[config.mk]
export PLATFORM = asap7
export DESIGN_NAME = fb_arbiter
export DESIGN_NICKNAME = d
export VERILOG_FILES = /design/src/rtl/vga_fb_pkg.sv /design/src/rtl/fb_write_fifo.sv /design/src/rtl/fb_arbiter.sv
export SDC_FILE = /design/constraint.sdc
export NUM_CORES = 1
export LEC_CHECK = 0
export BUFFER_PORTS_ARGS = -buffer_cell BUFx4_ASAP7_75t_R
export CORE_MARGIN = 1.2
export CORE_UTILIZATION = 45
export CORNER = TC
export DETAILED_ROUTE_END_ITERATION = 16
export PLACE_DENSITY = 0.63
export SYNTH_ARGS = -nofsm -noshare
export SYNTH_HDL_FRONTEND = slang
export SYNTH_HIERARCHICAL = 1
export SYNTH_MINIMUM_KEEP_SIZE = 0
export SYNTH_SLANG_ARGS = --single-unit
[constraint.sdc]
# times in ps, capacitances in fF
create_clock -name clk -period 1030 [get_ports clk]
set_input_delay 51.5 -clock clk [delete_from_list [all_inputs] [get_ports clk]]
set_output_delay 51.5 -clock clk [all_outputs]
set_load 2 [all_outputs]
[src/rtl/vga_fb_pkg.sv]
// rtl/vga_fb_pkg.sv - shared framebuffer arbitration types and defaults
// Holds the memory-op encoding and the default geometry used by fb_arbiter
// and fb_write_fifo. BYTE_BITS is the common pixel/byte width macro.
`ifndef BYTE_BITS
`define BYTE_BITS 8
`endif

package vga_fb_pkg;

  // 320x240 bytes = 76800, needs 17 address bits
  localparam int FB_ADDR_BITS     = 17;
  localparam int FB_WR_FIFO_DEPTH = 4;

  typedef enum logic [1:0] {
    OP_NONE  = 2'd0,
    OP_READ  = 2'd1,
    OP_WRITE = 2'd2
  } fb_op_e;

endpackage

[src/rtl/fb_write_fifo.sv]
// rtl/fb_write_fifo.sv - plotter write buffer (address + data entries)
// Ports:
//   clk, reset_n           clock, asynchronous active-low reset
//   push, push_addr/data   enqueue one entry (ignored when full)
//   pop                    dequeue head entry (ignored when empty)
//   head_addr/head_data    current head entry
//   full, empty            occupancy flags from the current count
//   ready                  registered "not full"; low during reset
`ifndef BYTE_BITS
`define BYTE_BITS 8
`endif

module fb_write_fifo
  import vga_fb_pkg::*;
#(
  parameter int ADDR_BITS = FB_ADDR_BITS,
  parameter int DEPTH     = FB_WR_FIFO_DEPTH
) (
  input  logic                   clk,
  input  logic                   reset_n,
  input  logic                   push,
  input  logic [ADDR_BITS-1:0]   push_addr,
  input  logic [`BYTE_BITS-1:0]  push_data,
  input  logic                   pop,
  output logic [ADDR_BITS-1:0]   head_addr,
  output logic [`BYTE_BITS-1:0]  head_data,
  output logic                   full,
  output logic                   empty,
  output logic                   ready
);

  localparam int PW = $clog2(DEPTH);

  logic [ADDR_BITS-1:0]  addr_mem [DEPTH];
  logic [`BYTE_BITS-1:0] data_mem [DEPTH];
  logic [PW-1:0]         wr_ptr;
  logic [PW-1:0]         rd_ptr;
  logic [PW:0]           count;
  logic [PW:0]           count_next;
  logic                  do_push;
  logic                  do_pop;

  assign full      = (count == (PW+1)'(DEPTH));
  assign empty     = (count == '0);
  assign do_push   = push && !full;
  assign do_pop    = pop && !empty;
  assign head_addr = addr_mem[rd_ptr];
  assign head_data = data_mem[rd_ptr];

  // Push and pop together cancel out in the count
  assign count_next = count + (PW+1)'(do_push) - (PW+1)'(do_pop);

  // Storage needs no reset: the pointers/count define what is valid
  always_ff @(posedge clk) begin
    if (do_push) begin
      addr_mem[wr_ptr] <= push_addr;
      data_mem[wr_ptr] <= push_data;
    end
  end

  // DEPTH is a power of two, so pointer overflow is the modulo wrap
  always_ff @(posedge clk or negedge reset_n) begin
    if (!reset_n) begin
      wr_ptr <= '0;
      rd_ptr <= '0;
      count  <= '0;
      ready  <= 1'b0;
    end else begin
      if (do_push) wr_ptr <= wr_ptr + 1'b1;
      if (do_pop)  rd_ptr <= rd_ptr + 1'b1;
      count <= count_next;
      // Follows the post-update count, so a pop only raises ready next cycle
      ready <= (count_next != (PW+1)'(DEPTH));
    end
  end

endmodule

[src/rtl/fb_arbiter.sv]
// rtl/fb_arbiter.sv - single-port framebuffer arbiter, display reads over plotter writes
// Ports:
//   clk, reset_n                 clock, asynchronous active-low reset
//   rd_req, rd_addr              display fetch, one byte per asserted cycle
//   rd_valid, rd_data            fetched byte, 3 cycles after rd_req
//   wr_valid, wr_addr, wr_data   plotter write offer
//   wr_ready                     write buffer can accept
//   mem_en/we/addr/wdata         registered memory port strobe
//   mem_rdata                    memory data, one cycle after a read strobe
//   idle                         buffer empty and no read in flight
//   wr_stall_cnt                 cycles a buffered write lost to a read
// Build option: FB_ARB_STATS_EN enables the wr_stall_cnt counter (else 0).
`ifndef BYTE_BITS
`define BYTE_BITS 8
`endif

module fb_arbiter
  import vga_fb_pkg::*;
#(
  parameter int ADDR_BITS  = FB_ADDR_BITS,
  parameter int FIFO_DEPTH = FB_WR_FIFO_DEPTH
) (
  input  logic                   clk,
  input  logic                   reset_n,
  input  logic                   rd_req,
  input  logic [ADDR_BITS-1:0]   rd_addr,
  output logic                   rd_valid,
  output logic [`BYTE_BITS-1:0]  rd_data,
  input  logic                   wr_valid,
  input  logic [ADDR_BITS-1:0]   wr_addr,
  input  logic [`BYTE_BITS-1:0]  wr_data,
  output logic                   wr_ready,
  output logic                   mem_en,
  output logic                   mem_we,
  output logic [ADDR_BITS-1:0]   mem_addr,
  output logic [`BYTE_BITS-1:0]  mem_wdata,
  input  logic [`BYTE_BITS-1:0]  mem_rdata,
  output logic                   idle,
  output logic [15:0]            wr_stall_cnt
);

  logic                  fifo_empty;
  logic                  fifo_full;
  logic                  fifo_ready;
  logic [ADDR_BITS-1:0]  head_addr;
  logic [`BYTE_BITS-1:0] head_data;
  logic                  push;
  logic                  pop;
  fb_op_e                op_q;
  // Set in the cycle the memory drives data for an earlier read strobe
  logic                  rd_data_stage;

  assign push     = wr_valid && fifo_ready && !fifo_full;
  assign pop      = !rd_req && !fifo_empty;
  assign wr_ready = fifo_ready;

  fb_write_fifo #(
    .ADDR_BITS (ADDR_BITS),
    .DEPTH     (FIFO_DEPTH)
  ) u_wr_fifo (
    .clk       (clk),
    .reset_n   (reset_n),
    .push      (push),
    .push_addr (wr_addr),
    .push_data (wr_data),
    .pop       (pop),
    .head_addr (head_addr),
    .head_data (head_data),
    .full      (fifo_full),
    .empty     (fifo_empty),
    .ready     (fifo_ready)
  );

  // Decision and memory strobe share one register stage; the read
  // pipeline follows it so rd_valid lands exactly three cycles after rd_req.
  always_ff @(posedge clk or negedge reset_n) begin
    if (!reset_n) begin
      op_q          <= OP_NONE;
      mem_addr      <= '0;
      mem_wdata     <= '0;
      rd_data_stage <= 1'b0;
      rd_valid      <= 1'b0;
      rd_data       <= '0;
    end else begin
      if (rd_req) begin
        op_q     <= OP_READ;
        mem_addr <= rd_addr;
      end else if (!fifo_empty) begin
        op_q      <= OP_WRITE;
        mem_addr  <= head_addr;
        mem_wdata <= head_data;
      end else begin
        op_q <= OP_NONE;
      end
      rd_data_stage <= (op_q == OP_READ);
      rd_valid      <= rd_data_stage;
      if (rd_data_stage) rd_data <= mem_rdata;
    end
  end

  assign mem_en = (op_q != OP_NONE);
  assign mem_we = (op_q == OP_WRITE);
  assign idle   = fifo_empty && (op_q != OP_READ) && !rd_data_stage && !rd_valid;

`ifdef FB_ARB_STATS_EN
  logic [15:0] stall_q;

  always_ff @(posedge clk or negedge reset_n) begin
    if (!reset_n) begin
      stall_q <= '0;
    end else if (rd_req && !fifo_empty && (stall_q != 16'hFFFF)) begin
      stall_q <= stall_q + 16'd1;
    end
  end

  assign wr_stall_cnt = stall_q;
`else
  assign wr_stall_cnt = 16'd0;
`endif

endmodule

==> flow_metrics.tcl, run 1 <==
set metrics [dict create \
    outcome "finished clean" \
    finClkSkew_ps 5.24 \
    power_density_nw_per_um2 8010 \
    ioPinCount 108 \
    holdPathEnd "rd_data[2]$_DFFE_PN0P_" \
    synthCells 804 \
    drt-wirelength-per-cell_um 1.82 \
    grt_pass1_wl_um 3060 \
    path_class "register to register" \
    drtIter0Drc 134 \
    synth.distinct_cells 32 \
    grt_pass1_vias 6307 \
    yosysWarnings 33 \
    grt_usage_pct 7.75 \
    cts_buffers 17 \
    coreArea_sq_um 225 \
    post-dp-hpwl_um 1230 \
    arrival_ps 564 \
    ys_seq_area_share_pct 44.3 \
    rsz0062_at_grt "no" \
    wl_um 1950 \
    synth_top_area_share_pct 28.0 \
    maxSlewViolCount 0 \
    hp-class "input port to register" \
    initial_core_util_pct 46.3 \
    setup_viol 0 \
    cp-startpoint "u_wr_fifo/count[1]$_DFF_PN0_" \
    fin_area_sq_um 121 \
    min_from "mem_rdata[2]" \
    critPathRequiredTime_ps 1098 \
    diodes 0 \
    fin_util_pct 53.7 \
    worstMarginPinSlew_ps 248 \
    io_buffers 91 \
    layout_commonest_cell "INVx1" \
    layout-drive-gt1-share_pct 37.5 \
    h-tree-depth 4 \
    dieHeight_um 17.6 \
    placed_area_sq_um 113 \
    vias_per_cell 6.41 \
    path_clk_slew_ps 16 \
    drv_cap 0 \
    synth_top_area_cell "DFFHQNx1" \
    final_cell_mix "118 x INVx1, 103 x AO21x1, 100 x DFFHQNx1" \
    p_total_mw 0.969 \
    grt_max_degree 75 \
    critPathMaxFanout 22 \
    synthToLayoutAreaGrowth_pct 16.1 \
    hold_depth 3 \
    ys_seq_elements 145 \
    multi_input_area_sq_um 45.6 \
    cts_tree "built" \
    nFillCells 1246 \
    gp_congestion 0.547 \
    cts_max_path_buffers 2 \
    vias 6849 \
    fin_crit_sh_pct 48.1 \
    post-route-min-period_ps 496 \
    r2r-end "u_wr_fifo/ready$_DFF_PN0_" \
    finalSetupTns_ps 0 \
    final-hold-violation-count 0 \
    cts_setup_buffers 0 \
    synthTopCellsByArea "DFFHQNx1 28%, DFFASRHQNx1 16%, AO21x1 8.6%, NOR2x1 5.0%, INVx1 5.0%" \
    grt_overflow_total 0 \
    cts.sinks 145 \
    rrSetupSlack_ps 534 \
    fmax_ghz 2.02 \
    reg2reg_from "u_wr_fifo/count[1]$_DFF_PN0_" \
    netlist_area_sq_um 104 \
    p_leak_nw 93.5 \
    row_count 55 \
    startpoint_type "register" \
    regArea_sq_um 46.2 \
    end_kind "register" \
    die_w_um 17.6 \
    ir_worst_vdd_mv 2.27 \
    max-slew-margin-rel_pct 22.3 \
    root_buffer "BUFx4" \
    first_pass_iters 3 \
    nNetsFinal 1001 \
    ant_nets 0 \
    worstRegToRegCells 11 \
    die_area_sq_um 310 \
    syn_avg_cell_area_sq_um 0.130 \
    drc 0 \
    clkLatencyLatePin_ps 84 \
    cts_resized 0 \
]
-- cell usage after synthesis --
cell         count
INVx1          118
AO21x1         103
DFFHQNx1       100
NOR2x1          60
NAND2x1         54
AND3x1          53
DFFASRHQNx1     45
AND2x2          42
AO21x2          42
BUFx2           42
OA211x2         31
OA21x2          29
OR2x2           20
BUFx6f          15
OA31x2          15
BUFx3            6
XNOR2x2          5
BUFx12f          3
NAND2x2          3
AOI21x1          2
BUFx4f           2
INVx2            2
NOR2x2           2
TIEHIx1          2
AND3x2           1
FAx1             1
INVx3            1
INVx6            1
OAI21x1          1
OR3x1            1
TIELOx1          1
XOR2x2           1
-- critical path, stage by stage, from the launching register on --
cell	delay, ps
DFFASRHQNx1	90
AND3x2	80
NOR2x2	68
INVx1	32
OR2x2	33
OR2x2	27
AOI21x1	15
FAx1	28
XNOR2x2	43
XNOR2x2	28
NAND2x1	11
AO21x1	19
-- per-layer routing --
metal | GRT usage [%] | part of all wire [%] | routed length (um)
M5 | 2.48 | 3.6 | 71
M2 | 18.6 | 45 | 869
M6 | 0 | 0 | 0
M4 | 2.14 | 7.0 | 137
M7 | 0 | 0 | 0
M3 | 14.8 | 45 | 868
-- final cells by class --
type | instances | share of cell area, %
flip-flops and latches | 145 | 38.2
multi-input cells | 466 | 37.7
repair buffers | 133 | 10.3
inverters | 122 | 4.52
clock buffers | 19 | 3.12
well taps | 110 | 2.65
tie cells | 61 | 2.21
clock inverters | 13 | 1.35
-- repair_timing --
| action | CTS | global route |
|---|---|---|
| endpoints found under the setup margin | 0 | 0 |
| hold buffers | 37 | 1 |
| endpoints found under the hold margin | 107 | 1 |
-- how the worst max path moves through the flow --
stage,to,cells past startpoint
after floorplan,u_wr_fifo/ready$_DFF_PN0_,13
after global placement,u_wr_fifo/ready$_DFF_PN0_,11
after detailed placement,u_wr_fifo/ready$_DFF_PN0_,11
after CTS,u_wr_fifo/ready$_DFF_PN0_,11
after global routing,u_wr_fifo/ready$_DFF_PN0_,11
final,u_wr_fifo/ready$_DFF_PN0_,11
-- logic make-up after synthesis --
logic type	synth area share [%]
DFF	44.3
AOI/OAI and AO/OA	22.5
xor gates and xnor gates	0.923
buffers and inverters	11.8
and+or+nand+nor	20.1
adders and majority gates	0.196
other	0.126
-- metrics by stage --
stage	std cells	setup slack, ps	hold WS (ps)
5_1_grt	1069	511	4.68
6_report	1069	534	10.3
3_3_place_gp	999	540	65.6
3_5_place_dp	999	534	65.4
2_1_floorplan	862	603	30.3
4_1_cts	1068	532	2.67
-- state kept, by name, indices dropped and copies added, names as in the netlist --
| name | cells |
|---|---|
| rd_valid | 1 |
| rd_data | 8 |
| mem_addr | 17 |
| u_wr_fifo/rd_ptr | 2 |
| u_wr_fifo/data_mem | 32 |
| u_wr_fifo/ready | 1 |
| u_wr_fifo/addr_mem | 68 |
| u_wr_fifo/wr_ptr | 2 |
| rd_data_stage | 1 |
| op_q | 2 |
| u_wr_fifo/count | 3 |
| mem_wdata | 8 |
-- report_power, final --
| group | leakage, nW | internal, mW | switching, mW |
|---|---|---|---|
| Sequential | 30.9 | 0.304 | 0.0553 |
| Combinational | 55.5 | 0.249 | 0.205 |
| Clock | 7.11 | 0.0826 | 0.0728 |
(Power assumes the default switching activity.)
==> run 2, diff against run 1 <==
--- a/config.mk
+++ b/config.mk
@@ -10,7 +10,7 @@
 export CORE_UTILIZATION = 45
 export CORNER = TC
 export DETAILED_ROUTE_END_ITERATION = 16
-export PLACE_DENSITY = 0.63
+export PLACE_DENSITY = 0.66
 export SYNTH_ARGS = -nofsm -noshare
 export SYNTH_HDL_FRONTEND = slang
 export SYNTH_HIERARCHICAL = 1
==> constraint.sdc (replaced) <==
# times in ps, capacitances in fF
create_clock -name clk -period 420 [get_ports clk]
set_input_delay 21 -clock clk [delete_from_list [all_inputs] [get_ports clk]]
set_output_delay 21 -clock clk [all_outputs]
set_load 2 [all_outputs]
==> run 2 against run 1 <==
Net effect:
- hold slack lost 6.5 ps
- final cell count is 9.0% higher
- flip-flop and latch count is the same
- critical path depth grew 1
- sequential power rose by 140%
- design area up 5.9%
- first-iteration DRC count increased by 37%
- clock skew grew 0.68 ps
- setup slack worse by 500 ps
- maximum frequency rose by 28%
- count of clock-buffer cells in the layout up 4
- critical path type unchanged
- critical endpoint unchanged
==> flow_metrics.tcl, run 2 (synthesis results as in run 1) <==
set metrics [dict create \
    outcome "finished clean" \
    ant_nets 0 \
    path_clk_slew_ps 16 \
    instances_no_fill 1165 \
    finClkSkew_ps 5.92 \
    final-hold-violation-count 0 \
    die_w_um 17.6 \
    arrival_ps 451 \
    post-dp-hpwl_um 1260 \
    largestRegisters "u_wr_fifo/addr_mem x68, u_wr_fifo/data_mem x32, mem_addr x17" \
    first_pass_iters 4 \
    cts_tree "built" \
    regArea_sq_um 46.2 \
    place_ws_ps 36.0 \
    layout_setup_ws_ps 32.0 \
    hold_slack_ps 3.87 \
    nFillCells 1220 \
    layout-drive-gt1-share_pct 43.2 \
    worstRegToRegCells 12 \
    grt_pass1_wl_um 3230 \
    end_kind "register" \
    clkLatencyLatePin_ps 84 \
    vias 7228 \
    path_class "register to register" \
    critPathCapture "u_wr_fifo/ready$_DFF_PN0_" \
    grt_pass1_vias 6803 \
    finalSetupTns_ps 0 \
    vias_per_cell 6.20 \
    drc 0 \
    path_cells "NAND2x2, NOR2x1, INVx1, AND3x1, OA21x2, OR2x2, AOI21x1, FAx1, XNOR2x2, XNOR2x2, NAND2x1, AO21x1" \
    final_cell_mix "122 x BUFx2, 118 x INVx1, 103 x AO21x1" \
    post-route-min-period_ps 388 \
    grt_overflow_total 0 \
    m4_length_um 167 \
    drt-m2-wl_um 855 \
    gp_congestion 0.525 \
    fmax_ghz 2.58 \
    rsz0062_at_grt "no" \
    startpoint_type "register" \
    grt_usage_pct 8.04 \
    p_seq_share_pct 35.9 \
    p_clk_share_pct 15.9 \
    die_area_sq_um 310 \
    ioPinCount 108 \
    rrSetupSlack_ps 32 \
    p_sw_share_pct 33.8 \
    critPathRequiredTime_ps 483 \
    critPathMaxFanout 6 \
    fin_crit_sh_pct 92.4 \
    cts_buffers 17 \
    diodes 0 \
    initial_core_util_pct 46.3 \
    dieHeight_um 17.6 \
    largest_register_ffs 68 \
    layout_commonest_cell "BUFx2" \
    root_buffer "BUFx4" \
    maxSlewViolCount 0 \
    p_comb_share_pct 48.2 \
    row_count 55 \
    cts_resized 0 \
    cts_max_path_buffers 2 \
    power_density_nw_per_um2 18900 \
    placedCellCount 1013 \
    max-slew-margin-rel_pct 30.9 \
    hp-class "input port to asynchronous set/reset pin" \
    nNetsFinal 1097 \
    drv_cap 0 \
    worstMarginPinSlew_ps 221 \
    grt_max_degree 49 \
    drt-wirelength-per-cell_um 1.73 \
    cts.sinks 145 \
    p_switching_mw 0.818 \
    power.internal_mw 1.60 \
    coreArea_sq_um 225 \
    cp_slowest_cell "DFFASRHQNx1" \
    r2r-end "u_wr_fifo/ready$_DFF_PN0_" \
    p_leak_nw 102 \
    io_buffers 91 \
    ir_worst_vdd_mv 5.33 \
    setup_viol 0 \
    cp-startpoint "u_wr_fifo/count[0]$_DFF_PN0_" \
    top_register "u_wr_fifo/addr_mem" \
    fin_util_pct 56.9 \
    multi_input_area_sq_um 45.7 \
    crit_top_cell "XNOR2x2" \
    drtIter0Drc 183 \
    slowest_delay_ps 85 \
    m3_length_um 928 \
    h-tree-depth 4 \
    synthToLayoutAreaGrowth_pct 23.0 \
    reg2reg_from "u_wr_fifo/count[0]$_DFF_PN0_" \
    wl_um 2010 \
]
run 2: changes by cell type in the layout (fill, tap and decap cells not counted), sizes merged:
cell / delta
BUF: +100
CKINVDC: -2
INV: -2
run 2: power by group through the flow:
stage	clock [mW]	combinational (mW)	sequential [mW]
finish	0.384	1.17	0.868
global route	0.402	1.23	0.880
CTS	0.389	1.17	0.870
detailed placement	0	1.14	0.882
global placement	0	1.13	0.882
floorplan	0	1.01	0.868
run 2: through the flow:
stage | cell area, sq um | power (mW)
global route | 128 | 2.51
global placement | 114 | 2.01
CTS | 127 | 2.43
floorplan | 107 | 1.88
finish | 128 | 2.42
detailed placement | 114 | 2.02
run 2: metal layers:
layer	share of wire, %	GRT usage [%]	vias up
M1	-	-	2967
M6	0	0	0
M5	3.1	2.22	0
M3	46	15.9	354
M7	0	0	-
M4	8.3	2.27	59
M2	42	18.9	3848
run 2: worst min path at each step:
| stage | start | slack [ps] | cells after the start | endpoint |
|---|---|---|---|---|
| CTS | wr_data[0] | 2 | 4 | u_wr_fifo/data_mem[3][0]$_DFFE_PP_ |
| finish | reset_n | 4 | 3 | mem_addr[10]$_DFFE_PN0P_ |
| floorplan | reset_n | -0.2 | 0 | mem_addr[0]$_DFFE_PN0P_ |
| detailed placement | reset_n | 45 | 1 | mem_addr[10]$_DFFE_PN0P_ |
| global route | rd_addr[9] | -0.06 | 4 | mem_addr[9]$_DFFE_PN0P_ |
| global placement | reset_n | 45 | 1 | mem_addr[11]$_DFFE_PN0P_ |
run 2: final cells by class:
| class | instances | area share (%) |
|---|---|---|
| clock inverters | 9 | 0.671 |
| inverters | 122 | 4.27 |
| repair buffers | 229 | 15.4 |
| tie cells | 61 | 2.08 |
| multi-input cells | 466 | 35.7 |
| well taps | 110 | 2.50 |
| flip-flops and latches | 145 | 36.1 |
| clock buffers | 23 | 3.31 |
run 2: what timing repair did:
action,CTS,global route
setup buffers,0,0
hold endpoints to repair,171,19
hold buffers,106,14
run 2: worst max-delay path, delay by kind of cell, from the launching register on:
kind | cells | cell delay (ps)
flip-flops | 1 | 85
buffers and inverters | 1 | 9
adder cells (fa/ha/maj) | 1 | 27
AND/OR/NAND/NOR | 5 | 111
AO/OA/AOI/OAI | 3 | 63
XOR/XNOR | 2 | 70
==> run 3, diff against run 2 <==
--- a/config.mk
+++ b/config.mk
@@ -9,6 +9,7 @@
 export CORE_MARGIN = 1.2
 export CORE_UTILIZATION = 45
 export CORNER = TC
+export CTS_BUF_LIST = BUFx16f_ASAP7_75t_R
 export DETAILED_ROUTE_END_ITERATION = 16
 export PLACE_DENSITY = 0.66
 export SYNTH_ARGS = -nofsm -noshare
==> run 3 against run 2 <==
Net effect:
- wire length is 3.9% lower
- via count is 5.5% lower
- design area shrank 3.4%
- utilization down 2.0 points
- die area did not move
- critical path depth did not move
- maximum frequency decreased by 0.21%
- clock power increased by 24%
- final cell count decreased by 7.0%
- sequential share of layout area is 1.3 points higher
- global-route usage is 0.23 points lower
- sequential power barely moved
- largest cell class unchanged
==> flow_metrics.tcl, run 3 (synthesis results as in run 1) <==
set metrics [dict create \
    die_w_um 17.6 \
    p_sw_share_pct 33.3 \
    wl_um 1930 \
    dieHeight_um 17.6 \
    multi_input_area_sq_um 45.7 \
    startpoint_type "register" \
    coreArea_sq_um 225 \
    synthToLayoutAreaGrowth_pct 18.7 \
    grt_pass1_wl_um 3100 \
    finClkSkew_ps 7.41 \
    p_clk_share_pct 19.2 \
    clkLatencyLatePin_ps 61 \
    critPathRequiredTime_ps 459 \
    diodes 0 \
    hold_depth 3 \
    reg2reg_from "u_wr_fifo/count[0]$_DFF_PN0_" \
    worstMarginPinSlew_ps 127 \
    critPathMaxFanout 6 \
    row_count 55 \
    cts.sinks 145 \
    ioPinCount 108 \
    drt-wirelength-per-cell_um 1.78 \
    ir_worst_vdd_mv 7.45 \
    fin_area_sq_um 124 \
    grt_overflow_total 0 \
    outcome "finished clean" \
    cts_buffers 17 \
    largest_register_ffs 68 \
    die_area_sq_um 310 \
    p_seq_share_pct 35.0 \
    arrival_ps 428 \
    gp_congestion 0.525 \
    nNetsFinal 1016 \
    drv_cap 0 \
    regArea_sq_um 46.2 \
    vias 6832 \
    fmax_ghz 2.57 \
    vias_per_cell 6.30 \
    setup_viol 0 \
    worstRegToRegCells 12 \
    post-dp-hpwl_um 1260 \
    rsz0062_at_grt "no" \
    final-hold-violation-count 0 \
    layout_setup_ws_ps 31.2 \
    grt_max_degree 49 \
    p_total_mw 2.49 \
    p_leak_nw 98.7 \
    p_comb_share_pct 45.8 \
    drtIter0Drc 147 \
    layout-drive-gt1-share_pct 38.0 \
    m3_length_um 868 \
    power_density_nw_per_um2 20100 \
    layout_commonest_cell "INVx1" \
    rrSetupSlack_ps 31 \
    holdPathEnd "rd_data[6]$_DFFE_PN0P_" \
    path_clk_slew_ps 12 \
    end_kind "register" \
    path_class "register to register" \
    hp-class "input port to register" \
    ant_nets 0 \
    root_buffer "BUFx16f" \
    hold_slack_ps 6.42 \
    placed_area_sq_um 114 \
    grt_pass1_vias 6415 \
    final_cell_mix "123 x INVx1, 103 x AO21x1, 100 x DFFHQNx1" \
    first_pass_iters 4 \
    min_from "mem_rdata[6]" \
    drc 0 \
    largestRegisters "u_wr_fifo/addr_mem x68, u_wr_fifo/data_mem x32, mem_addr x17" \
    post-route-min-period_ps 389 \
    p_switching_mw 0.831 \
    top_register "u_wr_fifo/addr_mem" \
    initial_core_util_pct 46.3 \
    maxSlewViolCount 0 \
    cts_setup_buffers 0 \
    drt-m2-wl_um 835 \
    power.internal_mw 1.66 \
    r2r-end "u_wr_fifo/ready$_DFF_PN0_" \
    cts_max_path_buffers 2 \
    max-slew-margin-rel_pct 60.2 \
    grt_usage_pct 7.81 \
    h-tree-depth 4 \
    fin_crit_sh_pct 92.6 \
    nFillCells 1231 \
    cts_tree "built" \
    io_buffers 91 \
    m4_length_um 165 \
    place_ws_ps 36.0 \
]
[run 3: changes by cell type in the layout (fill, tap and decap cells not counted)]
cell	previous run	this run
INVx1	118	123
INVx2	2	3
BUFx16f	0	17
BUFx4	92	91
BUFx10	17	0
BUFx8	3	0
BUFx2	122	39
[run 3: what timing repair did]
item | CTS | global route
resized for setup | 0 | 0
endpoints found under the hold margin | 107 | 0
endpoints found under the setup margin | 0 | 0
hold buffers | 39 | 0
[run 3: final cells by class]
type                            instances  share of cell area, %
Timing Repair Buffer                  148                   11.2
Clock buffer                           17                   4.41
Tap cell                              110                   2.59
Multi-Input combinational cell        466                   36.9
Sequential cell                       145                   37.3
Clock inverter                         15                  0.919
Tie cell                               61                   2.16
Inverter                              122                   4.42
[run 3: critical path, cell delays in order, from the launching register on]
cell and delay [ps]:
DFFASRHQNx1 84, NAND2x2 31, NOR2x1 14, INVx1 9
AND3x1 27, OA21x2 29, OR2x2 28, AOI21x1 15
FAx1 27, XNOR2x2 42, XNOR2x2 28, NAND2x1 11
AO21x1 19
[run 3: worst max path at each step]
stage	startpoint	to	slack, ps	cells after the start
floorplan	u_wr_fifo/count[1]$_DFF_PN0_	u_wr_fifo/ready$_DFF_PN0_	-7	13
global placement	u_wr_fifo/count[0]$_DFF_PN0_	u_wr_fifo/ready$_DFF_PN0_	41	12
detailed placement	u_wr_fifo/count[0]$_DFF_PN0_	u_wr_fifo/ready$_DFF_PN0_	36	12
CTS	u_wr_fifo/count[0]$_DFF_PN0_	u_wr_fifo/ready$_DFF_PN0_	31	12
global route	u_wr_fifo/count[0]$_DFF_PN0_	u_wr_fifo/ready$_DFF_PN0_	15	12
finish	u_wr_fifo/count[0]$_DFF_PN0_	u_wr_fifo/ready$_DFF_PN0_	31	12
[run 3: metal layers]
| layer | part of all wire, % | vias to the layer above | track usage (%) |
|---|---|---|---|
| M7 | 0 | - | 0 |
| M6 | 0 | 0 | 0 |
| M5 | 3.4 | 0 | 2.32 |
| M4 | 8.5 | 65 | 2.37 |
| M3 | 45 | 347 | 15.1 |
| M2 | 43 | 3615 | 18.5 |
| M1 | - | 2805 | - |
[run 3: power groups by stage]
stage	Clock, mW	Combinational (mW)	Sequential, mW
2_1_floorplan	0	1.01	0.868
4_1_cts	0.483	1.15	0.873
3_5_place_dp	0	1.14	0.882
5_1_grt	0.497	1.21	0.883
6_report	0.478	1.14	0.871
3_3_place_gp	0	1.13	0.882
[run 3: stage by stage]
step / instances / setup TNS (ps) / util [%]
floorplan: 862 / -7.19 / -
global placement: 1013 / 0 / 50.7
detailed placement: 1013 / 0 / 50.7
CTS: 1084 / 0 / 54.9
global route: 1084 / 0 / 54.9
finish: 1084 / 0 / 54.9
